===== config.mk =====
export PLATFORM = asap7
export DESIGN_NAME = mem_port_arbiter
export DESIGN_NICKNAME = d
export VERILOG_FILES = /design/src/rtl/mem_port_arbiter_pkg.sv /design/src/rtl/mem_port_arbiter.sv
export SDC_FILE = /design/constraint.sdc
export NUM_CORES = 1
export LEC_CHECK = 0
export ABC_CLOCK_PERIOD_IN_PS = 450
export BUFFER_PORTS_ARGS = -buffer_cell BUFx2_ASAP7_75t_R
export CAP_MARGIN = 20
export CELL_PAD_IN_SITES_DETAIL_PLACEMENT = 1
export CELL_PAD_IN_SITES_GLOBAL_PLACEMENT = 1
export CORE_ASPECT_RATIO = 0.8
export CORE_MARGIN = 1
export CORE_UTILIZATION = 20
export CORNER = TC
export DETAILED_ROUTE_END_ITERATION = 8
export HOLD_SLACK_MARGIN = 3.0
export PLACE_DENSITY = 0.95
export SKIP_CTS_REPAIR_TIMING = 1
export SLEW_MARGIN = 0
export SYNTH_ARGS = -nofsm -noshare
export SYNTH_HDL_FRONTEND = slang
export SYNTH_SLANG_ARGS = --single-unit

===== constraint.sdc =====
# times in ps, capacitances in fF
create_clock -name clk_i -period 450 [get_ports clk_i]
set_input_delay 90 -clock clk_i [delete_from_list [all_inputs] [get_ports clk_i]]
set_output_delay 90 -clock clk_i [all_outputs]
set_load 2 [all_outputs]

===== src/rtl/mem_port_arbiter_pkg.sv =====
// Shared definitions for the data-memory port arbiter.
//   DATA_W / ADDR_W : default memory word and address widths
//   pri_t           : which requester currently wins contention
//   owner_t         : who owns the read data returning next cycle
package mem_port_arbiter_pkg;
  localparam int DATA_W = 16;
  localparam int ADDR_W = 4;

  typedef enum logic {CPU_PRI, DBG_PRI} pri_t;
  typedef enum logic [1:0] {OWN_NONE, OWN_CPU, OWN_DBG} owner_t;
endpackage


===== src/rtl/mem_port_arbiter.sv =====
// mem_port_arbiter: shares the single-port data memory between the memory
// stage (normal priority) and a debug/loader port. A starvation counter
// promotes the debug port after STARVE_LIMIT consecutive denied cycles.
// Ports:
//   clk_i, rst_ni                 clock, async active-low reset
//   cpu_req_i/we_i/addr_i/wdata_i memory-stage request
//   cpu_gnt_o, cpu_stall_o        grant / stall to hazard logic
//   cpu_rvalid_o, cpu_rdata_o     read return to memory stage
//   dbg_req_i/we_i/addr_i/wdata_i debug request
//   dbg_gnt_o, dbg_rvalid_o, dbg_rdata_o
//   mem_we_o, mem_addr_o, mem_wdata_o, mem_rdata_i  data memory side
module mem_port_arbiter #(
  parameter int DATA_W       = mem_port_arbiter_pkg::DATA_W,
  parameter int ADDR_W       = mem_port_arbiter_pkg::ADDR_W,
  parameter int STARVE_LIMIT = 4
) (
  input  logic              clk_i,
  input  logic              rst_ni,
  input  logic              cpu_req_i,
  input  logic              cpu_we_i,
  input  logic [ADDR_W-1:0] cpu_addr_i,
  input  logic [DATA_W-1:0] cpu_wdata_i,
  output logic              cpu_gnt_o,
  output logic              cpu_stall_o,
  output logic              cpu_rvalid_o,
  output logic [DATA_W-1:0] cpu_rdata_o,
  input  logic              dbg_req_i,
  input  logic              dbg_we_i,
  input  logic [ADDR_W-1:0] dbg_addr_i,
  input  logic [DATA_W-1:0] dbg_wdata_i,
  output logic              dbg_gnt_o,
  output logic              dbg_rvalid_o,
  output logic [DATA_W-1:0] dbg_rdata_o,
  output logic              mem_we_o,
  output logic [ADDR_W-1:0] mem_addr_o,
  output logic [DATA_W-1:0] mem_wdata_o,
  input  logic [DATA_W-1:0] mem_rdata_i
);
  import mem_port_arbiter_pkg::*;

  localparam int CNT_W = $clog2(STARVE_LIMIT + 1);
  localparam logic [CNT_W-1:0] LIMIT = CNT_W'(STARVE_LIMIT);

  pri_t             pri_q, pri_d;
  logic [CNT_W-1:0] wait_cnt_q, wait_cnt_d;
  owner_t           owner_q, owner_d;
  logic             cpu_gnt, dbg_gnt;

  // Priority state and starvation counter.
  always_ff @(posedge clk_i or negedge rst_ni) begin
    if (!rst_ni) begin
      pri_q      <= CPU_PRI;
      wait_cnt_q <= '0;
    end else begin
      pri_q      <= pri_d;
      wait_cnt_q <= wait_cnt_d;
    end
  end

  always_comb begin
    wait_cnt_d = wait_cnt_q;
    pri_d      = pri_q;
    if (dbg_gnt || !dbg_req_i)  wait_cnt_d = '0;
    else if (wait_cnt_q != LIMIT) wait_cnt_d = wait_cnt_q + CNT_W'(1);
    case (pri_q)
      CPU_PRI: if (wait_cnt_d == LIMIT)       pri_d = DBG_PRI;
      DBG_PRI: if (dbg_gnt || !dbg_req_i)     pri_d = CPU_PRI;
      default:                                pri_d = CPU_PRI;
    endcase
  end

  // Grants are gated by reset so nothing touches memory while held in reset.
  always_comb begin
    cpu_gnt = 1'b0;
    dbg_gnt = 1'b0;
    if (rst_ni) begin
      if (pri_q == CPU_PRI) begin
        cpu_gnt = cpu_req_i;
        dbg_gnt = dbg_req_i & ~cpu_req_i;
      end else begin
        dbg_gnt = dbg_req_i;
        cpu_gnt = cpu_req_i & ~dbg_req_i;
      end
    end
  end

  // Memory drive from whichever side won; idle drives zeros.
  always_comb begin
    mem_we_o    = 1'b0;
    mem_addr_o  = '0;
    mem_wdata_o = '0;
    if (cpu_gnt) begin
      mem_we_o    = cpu_we_i;
      mem_addr_o  = cpu_addr_i;
      mem_wdata_o = cpu_wdata_i;
    end else if (dbg_gnt) begin
      mem_we_o    = dbg_we_i;
      mem_addr_o  = dbg_addr_i;
      mem_wdata_o = dbg_wdata_i;
    end
  end

  // Read owner: tags the memory's one-cycle-late data with its consumer.
  always_comb begin
    owner_d = OWN_NONE;
    if (cpu_gnt && !cpu_we_i)      owner_d = OWN_CPU;
    else if (dbg_gnt && !dbg_we_i) owner_d = OWN_DBG;
  end

  always_ff @(posedge clk_i or negedge rst_ni) begin
    if (!rst_ni) owner_q <= OWN_NONE;
    else         owner_q <= owner_d;
  end

  assign cpu_gnt_o    = cpu_gnt;
  assign dbg_gnt_o    = dbg_gnt;
  assign cpu_stall_o  = cpu_req_i & ~cpu_gnt;
  assign cpu_rvalid_o = (owner_q == OWN_CPU);
  assign dbg_rvalid_o = (owner_q == OWN_DBG);
  assign cpu_rdata_o  = mem_rdata_i;
  assign dbg_rdata_o  = mem_rdata_i;
endmodule


===== asap7_excerpts/config.mk =====
# Excerpt of asap7/config.mk
# A value set with ?= is a default, which the design's own settings replace.
export DONT_USE_CELLS          = *x1p*_ASAP7* *xp*_ASAP7*
export DONT_USE_CELLS          += SDF* ICG*
export MIN_ROUTING_LAYER       ?= M2
export MIN_CLK_ROUTING_LAYER   ?= M4
export MAX_ROUTING_LAYER       ?= M7

===== asap7_excerpts/tech.lef =====
# Excerpt of asap7/lef/asap7_tech_1x_201209.lef
LAYER M2
  TYPE ROUTING ;
  DIRECTION HORIZONTAL ;
  WIDTH 0.018 ;
  PITCH 0.045 0.036 ;
END M2
LAYER M3
  TYPE ROUTING ;
  DIRECTION VERTICAL ;
  PITCH 0.036 ;
  WIDTH 0.018 ;
END M3
LAYER M4
  TYPE ROUTING ;
  DIRECTION HORIZONTAL ;
  PITCH 0.048 ;
  WIDTH 0.024 ;
END M4
LAYER M5
  TYPE ROUTING ;
  DIRECTION VERTICAL ;
  PITCH 0.048 ;
  WIDTH 0.024 ;
END M5
LAYER M6
  TYPE ROUTING ;
  DIRECTION HORIZONTAL ;
  PITCH 0.064 ;
  WIDTH 0.032 ;
END M6
LAYER M7
  TYPE ROUTING ;
  DIRECTION VERTICAL ;
  PITCH 0.064 ;
  WIDTH 0.032 ;
  TYPE ROUTING ;
  DIRECTION VERTICAL ;
END M7
# Excerpt of asap7/lef/asap7sc7p5t_28_R_1x_220121a.lef
SITE asap7sc7p5t
  CLASS CORE ;
  SIZE 0.054 BY 0.270 ;
END asap7sc7p5t

===== asap7_excerpts/setRC.tcl =====
# Excerpt of asap7/setRC.tcl
# kohm/um and fF/um, for estimates until the routed wires are extracted.
set_layer_rc -layer M2 -resistance 4.62311E-02 -capacitance 1.84542E-01
set_layer_rc -layer M3 -resistance 3.63251E-02 -capacitance 1.53955E-01
set_layer_rc -layer M4 -resistance 2.03083E-02 -capacitance 1.89434E-01
set_layer_rc -layer M5 -resistance 1.93005E-02 -capacitance 1.71593E-01
set_layer_rc -layer M6 -resistance 1.18619E-02 -capacitance 1.76146E-01
set_layer_rc -layer M7 -resistance 1.25311E-02 -capacitance 1.47030E-01
set_wire_rc -signal -resistance 3.23151E-02 -capacitance 1.73323E-01
set_wire_rc -clock -resistance 5.13971E-02 -capacitance 1.44549E-01

===== asap7_excerpts/cells.lib =====
/* Excerpt of the cell library that the flow read, with its values unchanged. It holds, for a
   selection of cell families, the type with the most instances after synthesis (run 1). Some cells
   of the worst setup path after layout (run 1) are included. Some of that path's arcs have their
   delay table, with only the index points near the path's slews and loads. Of an arc's conditions,
   only those that set its delay on the path are kept. The other tables are samples, cut to their
   first index points. Units and nominal conditions, the same in each file, are given once. Other
   cells, attributes and tables are omitted. */
/* asap7/lib/NLDM/asap7sc7p5t_AO_RVT_TT_nldm_211120.lib.gz */
library (asap7sc7p5t_AO_RVT_TT_nldm_211120) {
  delay_model : table_lookup;
  capacitive_load_unit (1,ff);
  leakage_power_unit : "1pW";
  time_unit : "1ps";
  voltage_unit : "1V";
  nom_temperature : 25;
  nom_voltage : 0.7;
  operating_conditions (PVT_0P7V_25C) {
    process : 1;
    temperature : 25;
    voltage : 0.7;
  }
  lu_table_template (delay_template_7x7_x1) {
    variable_1 : input_net_transition;
    variable_2 : total_output_net_capacitance;
  }
  power_lut_template (power_template_7x7_x1) {
    variable_1 : input_transition_time;
    variable_2 : total_output_net_capacitance;
  }
  cell (AO32x1_ASAP7_75t_R) {
    area : 0.11664;
    leakage_power () {
      value : 118.948;
    }
    pin (Y) {
      direction : output;
      function : "(A1 * A2 * A3) + (B1 * B2)";
      timing () {
        related_pin : "B2";
        timing_sense : positive_unate;
        timing_type : combinational;
        when : "(A1 * A2 * !A3 * B1)";
        cell_fall (delay_template_7x7_x1) {
          index_1 ("40, 80");
          index_2 ("0.72, 1.44, 2.88");
          values ( \
            "39.9461, 43.3726, 49.0534", \
            "50.4957, 54.0789, 59.9795" \
          );
        }
      }
      internal_power () {
        related_pin : "B2";
        when : "(!A1 * !A2 * !A3 * B1)";
        rise_power (power_template_7x7_x1) {
          index_1 ("5, 10, 20");
          index_2 ("0.72, 1.44");
          values ( \
            "0.102733, 0.106459", \
            "0.100209, 0.103892", \
            "0.0963359, 0.0990869" \
          );
        }
      }
    }
    pin (A1) {
      direction : input;
      capacitance : 0.502399;
      rise_capacitance : 0.498511;
      fall_capacitance : 0.502399;
    }
    pin (A2) {
      direction : input;
      capacitance : 0.416872;
      rise_capacitance : 0.416872;
      fall_capacitance : 0.413182;
    }
    pin (A3) {
      direction : input;
      capacitance : 0.465327;
      rise_capacitance : 0.465327;
      fall_capacitance : 0.461051;
    }
    pin (B1) {
      direction : input;
      capacitance : 0.443051;
      rise_capacitance : 0.443051;
      fall_capacitance : 0.443037;
    }
    pin (B2) {
      direction : input;
      capacitance : 0.401133;
      rise_capacitance : 0.401133;
      fall_capacitance : 0.395474;
    }
  }
}
/* asap7/lib/NLDM/asap7sc7p5t_INVBUF_RVT_TT_nldm_220122.lib.gz */
library (asap7sc7p5t_INVBUF_RVT_TT_nldm_211120) {
  lu_table_template (delay_template_7x7_x1) {
    variable_1 : input_net_transition;
    variable_2 : total_output_net_capacitance;
  }
  power_lut_template (power_template_7x7_x1) {
    variable_1 : input_transition_time;
    variable_2 : total_output_net_capacitance;
  }
  cell (BUFx2_ASAP7_75t_R) {
    area : 0.0729;
    leakage_power () {
      value : 136.426;
    }
    pin (Y) {
      direction : output;
      function : "A";
      timing () {
        related_pin : "A";
        timing_sense : positive_unate;
        timing_type : combinational;
        cell_fall (delay_template_7x7_x1) {
          index_1 ("5, 10, 20");
          index_2 ("1.44, 2.88, 5.76, 11.52, 23.04");
          values ( \
            "18.469, 21.5177, 26.7805, 36.4587, 55.2937", \
            "20.1543, 23.2247, 28.4881, 38.1668, 57.0363", \
            "23.8343, 26.8191, 32.0155, 41.7962, 60.6564" \
          );
        }
      }
      internal_power () {
        related_pin : "A";
        rise_power (power_template_7x7_x1) {
          index_1 ("5, 10");
          index_2 ("1.44, 2.88");
          values ( \
            "0.173793, 0.182104", \
            "0.170148, 0.177769" \
          );
        }
      }
    }
    pin (A) {
      direction : input;
      capacitance : 0.534279;
      rise_capacitance : 0.534279;
      fall_capacitance : 0.53423;
    }
  }
}
/* asap7/lib/NLDM/asap7sc7p5t_OA_RVT_TT_nldm_211120.lib.gz */
library (asap7sc7p5t_OA_RVT_TT_nldm_211120) {
  lu_table_template (delay_template_7x7_x1) {
    variable_1 : input_net_transition;
    variable_2 : total_output_net_capacitance;
  }
  cell (OA211x2_ASAP7_75t_R) {
    area : 0.11664;
    pin (Y) {
      direction : output;
      function : "(A1 * B * C) + (A2 * B * C)";
      timing () {
        related_pin : "B";
        timing_sense : positive_unate;
        timing_type : combinational;
        when : "(A1 * !A2 * C)";
        cell_fall (delay_template_7x7_x1) {
          index_1 ("20, 40");
          index_2 ("5.76, 11.52, 23.04");
          values ( \
            "50.4735, 61.4356, 81.1039", \
            "58.0642, 69.0769, 88.8361" \
          );
        }
      }
    }
    pin (A1) {
      direction : input;
      capacitance : 0.488092;
      rise_capacitance : 0.483123;
      fall_capacitance : 0.488092;
    }
    pin (A2) {
      direction : input;
      capacitance : 0.516908;
      rise_capacitance : 0.516651;
      fall_capacitance : 0.516908;
    }
    pin (B) {
      direction : input;
      capacitance : 0.393812;
      rise_capacitance : 0.393812;
      fall_capacitance : 0.387549;
    }
    pin (C) {
      direction : input;
      capacitance : 0.404454;
      rise_capacitance : 0.404454;
      fall_capacitance : 0.395856;
    }
  }
}
/* asap7/lib/NLDM/asap7sc7p5t_SEQ_RVT_TT_nldm_220123.lib */
library (asap7sc7p5t_SEQ_RVT_TT_nldm_220123) {
  cell (DFFASRHQNx1_ASAP7_75t_R) {
    area : 0.37908;
    leakage_power () {
      value : 288.555;
    }
    pin (QN) {
      direction : output;
      function : "IQN";
    }
    pin (CLK) {
      direction : input;
      capacitance : 0.462899;
      rise_capacitance : 0.462899;
      fall_capacitance : 0.461096;
    }
    pin (D) {
      direction : input;
      capacitance : 0.561679;
      rise_capacitance : 0.561679;
      fall_capacitance : 0.558755;
    }
    pin (RESETN) {
      direction : input;
      capacitance : 0.73979;
      rise_capacitance : 0.73979;
      fall_capacitance : 0.737324;
    }
    pin (SETN) {
      direction : input;
      capacitance : 1.07945;
      rise_capacitance : 1.07724;
      fall_capacitance : 1.07945;
    }
    ff (IQN,IQNN) {
      clear : "!SETN";
      clocked_on : "CLK";
      next_state : "!D";
      preset : "!RESETN";
    }
  }
}

== Cells and area after synthesis (run 1), for the excerpt's cell types ==
{| class="wikitable"
|+ Instances and area
! cell type !! count !! total area (um2)
|-
| BUFx2 || 36 || 2.624
|-
| AO32x1 || 22 || 2.566
|-
| DFFASRHQNx1 || 6 || 2.274
|-
| OA211x2 || 1 || 0.117
|-
| types not in the excerpt (12) || 27 || 2.406
|-
| total || 92 || 9.987
|}

== Worst setup path after layout (run 1), arc by arc ==
Loads are pin plus wire capacitance. Wire resistance can move a delay away from a plain table lookup.

* Kind: input to output
* Input arrival: 90.0 ps

{| class="wikitable"
|+ Arcs
! cell type !! timing arc !! edge in and out !! wire delay to the input (ps) !! input slew (ps) !! load capacitance (fF) !! arc delay (ps)
|-
| BUFx2 || A -> Y || fall -> fall || 0.0 || 0.1 || 6.90 || 26.6
|-
| OA211x2 || B -> Y || fall -> fall || 0.7 || 29.0 || 12.66 || 64.5
|-
| AO32x1 || B2 -> Y || fall -> fall || 5.6 || 58.8 || 0.84 || 45.5
|-
| BUFx2 || A -> Y || fall -> fall || 0.1 || 13.3 || 2.37 || 23.2
|}

* Arrival: 256.5 ps
* Data required time: 360.0 ps
* Path slack: 103.5 ps

==> impl_metrics.ini, run 1 <==
[critical_path]
r2r_start = pri_q
r2r_cells = 4
worst_ep_arrival_time_ps = 257
max_stage_delay_ps = 65
crit_buf_inv = 2
rrSetupSlack_ps = 246
worstSetupPathType = primary input to output pin
worstPathMaxFanout = 23
cp-end-kind = output pin
worstSetupStartpointType = primary input
crit_top_cell = BUFx2
crit_slowest_cell = OA211x2
r2r-end = wait_cnt_q[1]
path_cells = BUFx2 > OA211x2 > AO32x1 > BUFx2
cp.required_ps = 360
crit_family = compound AO/OA/AOI/OAI gates

[synthesis]
syn_inst = 92
avgSynthCellArea_um2 = 0.109
yosysWarnings = 1
yosysSeqAreaShare_pct = 22.8
ys_types = 16
syn-cell-area_um2 = 9.99
ys_ff_latch = 6

[flow_run]
maxCapViolCount = 0

[placed_design]
routabilityCongestion = 0.525
hpwl_um = 272
io_buffers = 71

[cells_and_area]
diodes = 0
fill_cells = 302
synthToLayoutAreaGrowth_pct = 41.3
final_layout_size_suffix_gt1_share_pct = 63.4
layout_common_cells = BUFx2, AO32x1, DFFASRHQNx1, TIEHIx1, INVx1
mostFrequentLayoutCell = BUFx2
nets = 198

[sta]
setup_violations = 0
tightest_slew_ps = 71.3
tns_ps = 0
fmax_mhz = 2890
finalMaxSlewViolations = 0
period_share_pct = 77.0
finClkSkew_ps = 1.68
slew_headroom_pct = 77.7
fin_crit_ps = 347
hold_violations = 0
rsz0062_at_grt = no
fin_hold_ws_ps = 49.7

[routing]
viasPerCell = 5.79
drt-wirelength-per-cell_um = 1.82
drt_wl_total_um = 328
drt-pass1-iter-count = 4
drtIter0Drc = 16
vias = 1043
drc = 0
detail-route-antenna-nets = 0

[cts]
clock_sinks = 6
cts_buffers = 3
cts_buffer_depth = 2
clk-insertion-delay-late_ps = 36
path_clk_slew_ps = 13
htree_levels = 1
clock-root-buffer = BUFx2
cts_tree = done

[floorplanning]
die_x_um = 9.90
dieArea_um2 = 82.4
row_count = 23
die_h_um = 8.32
io_pins = 120
core_area_um2 = 48.6
initial_core_util_pct = 20.5

[outcome]
run_status = finished, final reports clean

[global_route]
grt_pass1_wl_um = 489
gr-total-overflow = 0
grt_pass1_vias = 1093
grt_max_degree = 24
track_usage_pct = 4.71

[hold_path]
hp-class = primary input to async pin

[power_and_ir_drop]
power_density_mw_per_mm2 = 3620
ir_drop_mv = 0.638
p_leak_uw = 0.0105
## through the flow
stage | util [%] | setup slack (ps) | area (um^2) | total power (uW) | cells
after floorplan | - | 168 | 10.2 | 34.1 | 97
after global placement | 28.6 | 110 | 13.9 | 38.6 | 177
after detailed placement | 28.6 | 107 | 13.9 | 38.9 | 177
after CTS | 29.0 | 106 | 14.1 | 51.4 | 180
after global routing | 29.0 | 98.4 | 14.1 | 53.5 | 180
final | 29.0 | 103 | 14.1 | 51.0 | 180
## how the worst max path moves through the flow
stage,from,endpoint,slack (ps),cells past startpoint
floorplan,cpu_req_i,mem_addr_o[2],168,3
CTS,rst_ni,mem_wdata_o[14],106,4
detailed placement,rst_ni,mem_wdata_o[14],107,4
finish,rst_ni,mem_wdata_o[1],103,4
global route,rst_ni,mem_wdata_o[3],98,4
global placement,rst_ni,mem_addr_o[2],110,4
## layout make-up
type / instances / area, um^2 / area share, %
timing repair buffer: 72 / 5.26 / 37.3
sequential: 6 / 2.27 / 16.1
inverter: 6 / 0.292 / 2.07
clock buffer: 3 / 0.219 / 1.55
tie: 6 / 0.262 / 1.86
multi-input combinational: 41 / 4.46 / 31.6
tap: 46 / 1.34 / 9.50
## routing by layer
metal	wire length, um	global-route usage, %
M5	53	4.19
M6	1	0.390
M4	40	2.47
M7	0	0
M2	108	8.33
M3	124	8.36
## cells by family (layout without fill, tap and decap cells)
family / count (synthesis) / after routing / share of synthesized area, %
compound gates: 26 / 26 / 30.1
flops: 6 / 6 / 22.8
simple gates: 13 / 13 / 11.4
xor+xnor: 2 / 2 / 3.21
other cells: 1 / 6 / 0.438
buf+inv: 44 / 81 / 32.1
## synth_stat cells
library cell | instances | area share [%]
BUFx6f | 2 | 2.9
NAND2x1 | 2 | 1.8
INVx1 | 5 | 2.2
XOR2x2 | 1 | 1.6
TIEHIx1 | 1 | 0.44
AO32x1 | 22 | 26
DFFASRHQNx1 | 6 | 23
OA21x2 | 2 | 2.0
NOR2x1 | 4 | 3.5
BUFx2 | 36 | 26
AND2x2 | 4 | 3.5
OA211x2 | 1 | 1.2
XNOR2x2 | 1 | 1.6
INVx3 | 1 | 0.73
AOI21x1 | 1 | 1.2
AND3x1 | 3 | 2.6
## state kept, by name, summed over array words and instances (netlist names)
register,count
pri_q,1
owner_q,2
wait_cnt_q,3
## report_power, final
group	switching, uW	internal (uW)	total, uW
logic	12.0	14.2	26.2
clock network	5.66	6.76	12.4
registers	1.02	11.4	12.4
total	18.7	32.3	51.0
Note: power is estimated with default switching activity, not from simulation.
==> run 2, diff against run 1 <==
ABC_CLOCK_PERIOD_IN_PS = 330   (was 450)
CORE_UTILIZATION = 19   (was 20)
PLACE_DENSITY = 0.92   (was 0.95)
clock period = 330 ps   (was 450 ps; I/O delays follow)
==> run 2 against run 1 <==
Hold slack lost 23 ps; non-clock buffer count stayed put; critical path depth is 1 lower; global-route usage shrank 0.22 points; register-to-register slack lost 98 ps; cell count unchanged; clock power is 36% higher; die area grew 4.1%; highest routed layer unchanged.
==> impl_metrics.ini, run 2 (synthesized netlist as in run 1, its figures left out) <==
[critical_path]
worstSetupStartpointType = register
crit_buf_inv = 1
worst_ep_arrival_time_ps = 242
path_cells = OA211x2 > AO32x1 > BUFx2
cp.required_ps = 264
worstPathMaxFanout = 23
max_stage_delay_ps = 72
worstSetupPathType = register to output pin
crit_family = compound AO/OA/AOI/OAI gates
cp-end-kind = output pin
crit_slowest_cell = DFFASRHQNx1

[routing]
drt-pass1-iter-count = 2
viasPerCell = 5.84
drt_wl_total_um = 323
drt-wirelength-per-cell_um = 1.79
wl_m4_um = 46
drc = 0
detail-route-antenna-nets = 0
drt-m2-wl_um = 98
vias = 1051
wl_m3_um = 120
drtIter0Drc = 28

[global_route]
track_usage_pct = 4.50
grt_pass1_wl_um = 488
gr-total-overflow = 0
grt_max_degree = 24
grt_pass1_vias = 1100

[floorplanning]
io_pins = 120
row_count = 23
core_area_um2 = 50.0
initial_core_util_pct = 20.0
dieArea_um2 = 85.7
die_h_um = 8.48
die_x_um = 10.1

[cells_and_area]
seqCellArea_um2 = 2.27
reg_top3 = wait_cnt_q x3, owner_q x2, pri_q x1
fill_cells = 313
mostFrequentLayoutCell = BUFx2
final_layout_size_suffix_gt1_share_pct = 63.4
nets = 198
largest_register_ff_count = 3
layout_common_cells = BUFx2, AO32x1, DFFASRHQNx1, TIEHIx1, INVx1
diodes = 0
multi_input_area_um2 = 4.46
instances_no_fill = 180
regMostFlops = wait_cnt_q
synthToLayoutAreaGrowth_pct = 41.3

[placed_design]
preCtsSetupSlack_ps = 34.7
placedCellCount = 177
routabilityCongestion = 0.529
hpwl_um = 274
io_buffers = 71

[cts]
cts_buffers = 3
clock-root-buffer = BUFx2
htree_levels = 1
cts_buffer_depth = 2
cts_tree = done
clk-insertion-delay-late_ps = 36
path_clk_slew_ps = 14
clock_sinks = 6

[power_and_ir_drop]
power_density_mw_per_mm2 = 4920
ir_drop_mv = 0.809
p_leak_uw = 0.0105

[sta]
period_share_pct = 93.4
finalMaxSlewViolations = 0
fin_crit_ps = 308
hold_violations = 0
setup_violations = 0
tns_ps = 0
finClkSkew_ps = 2.14
rsz0062_at_grt = no
fmax_mhz = 3240
setup_ws_ps = 21.8
slew_headroom_pct = 77.7
tightest_slew_ps = 71.4

[hold_path]
hp-class = primary input to async pin

[outcome]
run_status = finished, final reports clean

[flow_run]
maxCapViolCount = 0
run 2: final cells by class:
cell class                      instances  area share [%]
Inverter                                6            2.07
Timing Repair Buffer                   72            37.3
Tap cell                               46            9.50
Tie cell                                6            1.86
Clock buffer                            3            1.55
Sequential cell                         6            16.1
Multi-Input combinational cell         41            31.6
run 2: path summary, 6_finish.rpt:
path	depth (start not counted)	endpoint	slack [ps]	from
max in group asynchronous	1	owner_q[1]	290	rst_ni
worst min register to register	2	pri_q	89	pri_q
worst max-delay path	3	mem_wdata_o[3]	22	pri_q
worst min-delay path	1	pri_q	26	rst_ni
worst max register to register	2	owner_q[0]	149	pri_q
min in group clk_i	2	owner_q[1]	44	dbg_we_i
run 2: per-layer routing:
layer  track usage [%]  part of all wire (%)
M3                8.00                    37
M6               0.533                   1.2
M5                3.17                    17
M2                7.99                    30
M4                2.94                    14
M7                   0                     0
run 2: through the flow:
step                instance area [um^2]  hold WS, ps  power (uW)  util (%)
detailed placement                  13.9         66.0        53.2      27.8
global placement                    13.9         65.6        52.6      27.8
floorplan                           10.2         44.8        46.4         -
CTS                                 14.1         26.6        70.0      28.2
finish                              14.1         26.3        69.5      28.2
global route                        14.1         24.1        73.2      28.2
run 2: power by group:
part / internal [uW] / switching, uW
logic: 19.3 / 16.3
registers: 15.6 / 1.39
clock network: 9.23 / 7.63
==> run 3, diff against run 2 <==
PLACE_DENSITY = 0.89   (was 0.92)
==> run 3 against run 2 <==
Flip-flop and latch count is the same; sequential share of layout area is essentially flat; register-to-register slack lost 21 ps; highest routed layer unchanged; critical path type unchanged; critical endpoint unchanged; first-iteration DRC count shrank 14%; total power shrank 0.74%; sequential power is essentially flat; non-clock buffer count shrank 1; largest power group unchanged.
==> impl_metrics.ini, run 3 (synthesized netlist as in run 1, its figures left out) <==
[outcome]
run_status = finished, final reports clean

[sta]
slew_headroom_pct = 74.4
finalMaxSlewViolations = 0
tns_ps = 0
fmax_mhz = 3180
period_share_pct = 95.3
finClkSkew_ps = 1.99
rsz0062_at_grt = no
setup_violations = 0
hold_violations = 0
fin_crit_ps = 314
tightest_slew_ps = 81.9

[cts]
htree_levels = 1
path_clk_slew_ps = 13
cts_tree = done
clock_sinks = 6
clk-insertion-delay-late_ps = 36
cts_buffer_depth = 2
cts_buffers = 3
clock-root-buffer = BUFx2

[global_route]
m2_usage_pct = 8.38
gr-total-overflow = 0
grt_max_degree = 24
top_usage_layer = M2
grt_use_m3_pct = 7.19
grt_pass1_wl_um = 480
track_usage_pct = 4.42
m4_usage_pct = 2.75
grt_pass1_vias = 1067

[floorplanning]
core_area_um2 = 50.0
row_count = 23
die_h_um = 8.48
dieArea_um2 = 85.7
io_pins = 120
die_x_um = 10.1
initial_core_util_pct = 20.0

[critical_path]
crit_slowest_cell = DFFASRHQNx1
max_stage_delay_ps = 77
worst_ep_arrival_time_ps = 248
r2r-end = wait_cnt_q[2]
r2r_start = pri_q
cp.required_ps = 264
cp-end-kind = output pin
worstSetupPathType = register to output pin
r2r_cells = 3
worstPathMaxFanout = 23
rrSetupSlack_ps = 128
worstSetupStartpointType = register
path_cells = OA211x2 > AO32x1 > BUFx2

[power_and_ir_drop]
power_density_mw_per_mm2 = 4890
power.total_uw = 68.9
p_leak_uw = 0.0104
ir_drop_mv = 0.905

[routing]
drt_wl_total_um = 317
drt-pass1-iter-count = 2
drc = 0
vias = 1052
detail-route-antenna-nets = 0
drt-wirelength-per-cell_um = 1.77
drtIter0Drc = 24
viasPerCell = 5.88

[cells_and_area]
regMostFlops = wait_cnt_q
synthToLayoutAreaGrowth_pct = 41.0
final_layout_size_suffix_gt1_share_pct = 63.9
largest_register_ff_count = 3
reg_top3 = wait_cnt_q x3, owner_q x2, pri_q x1
diodes = 0
layout_common_cells = BUFx2, AO32x1, DFFASRHQNx1, TIEHIx1, INVx1
mostFrequentLayoutCell = BUFx2
fin_util_pct = 28.2
nets = 197

[placed_design]
hpwl_um = 265
routabilityCongestion = 0.508
io_buffers = 71

[flow_run]
maxCapViolCount = 0

[hold_path]
hp-class = primary input to async pin
## run 3: cell types whose count changed in the layout (fill, tap and decap cells not counted)
cell     delta
BUFx3       -1
NAND2x1     -1
NAND2x2     +1
## run 3: final cells by class
| class | instances | area [um^2] |
|---|---|---|
| fill | 307 | 35.9 |
| timing repair buffer | 71 | 5.18 |
| multi-input combinational | 41 | 4.52 |
| sequential | 6 | 2.27 |
| tap | 46 | 1.34 |
| inverter | 6 | 0.292 |
| tie | 6 | 0.262 |
| clock buffer | 3 | 0.219 |
## run 3: per-stage QoR
stage	instance area (um^2)	instances	hold WS, ps	worst slack [ps]
after global placement	13.8	176	65.9	29.4
after floorplan	10.2	97	44.8	92.4
after detailed placement	13.8	176	66.1	27.2
after CTS	14.0	179	26.6	-8.56
final	14.1	179	27.3	15.5
after global routing	14.1	179	25.0	4.86
## run 3: routing by layer
| layer | wire (um) | share of wire, % |
|---|---|---|
| M2 | 102 | 32 |
| M3 | 113 | 36 |
| M4 | 48 | 15 |
| M5 | 50 | 16 |
| M6 | 2 | 0.63 |
| M7 | 0 | 0 |
## run 3: worst max-delay path by stage
stage / start / end
after floorplan: pri_q / mem_addr_o[2]
after global placement: cpu_req_i / dbg_gnt_o
after detailed placement: cpu_req_i / dbg_gnt_o
after CTS: pri_q / dbg_gnt_o
after global routing: pri_q / mem_wdata_o[3]
final: pri_q / mem_wdata_o[3]
## run 3: critical path, delay by kind of cell, from the launching register on
kind | cells | cell delay (ps)
AO/OA/AOI/OAI | 2 | 108
buffers and inverters | 1 | 23
flip-flops | 1 | 77
## run 3: power by group
part | switching [uW] | internal, uW
combinational | 16.3 | 19.1
clock | 7.32 | 9.20
sequential | 1.46 | 15.6
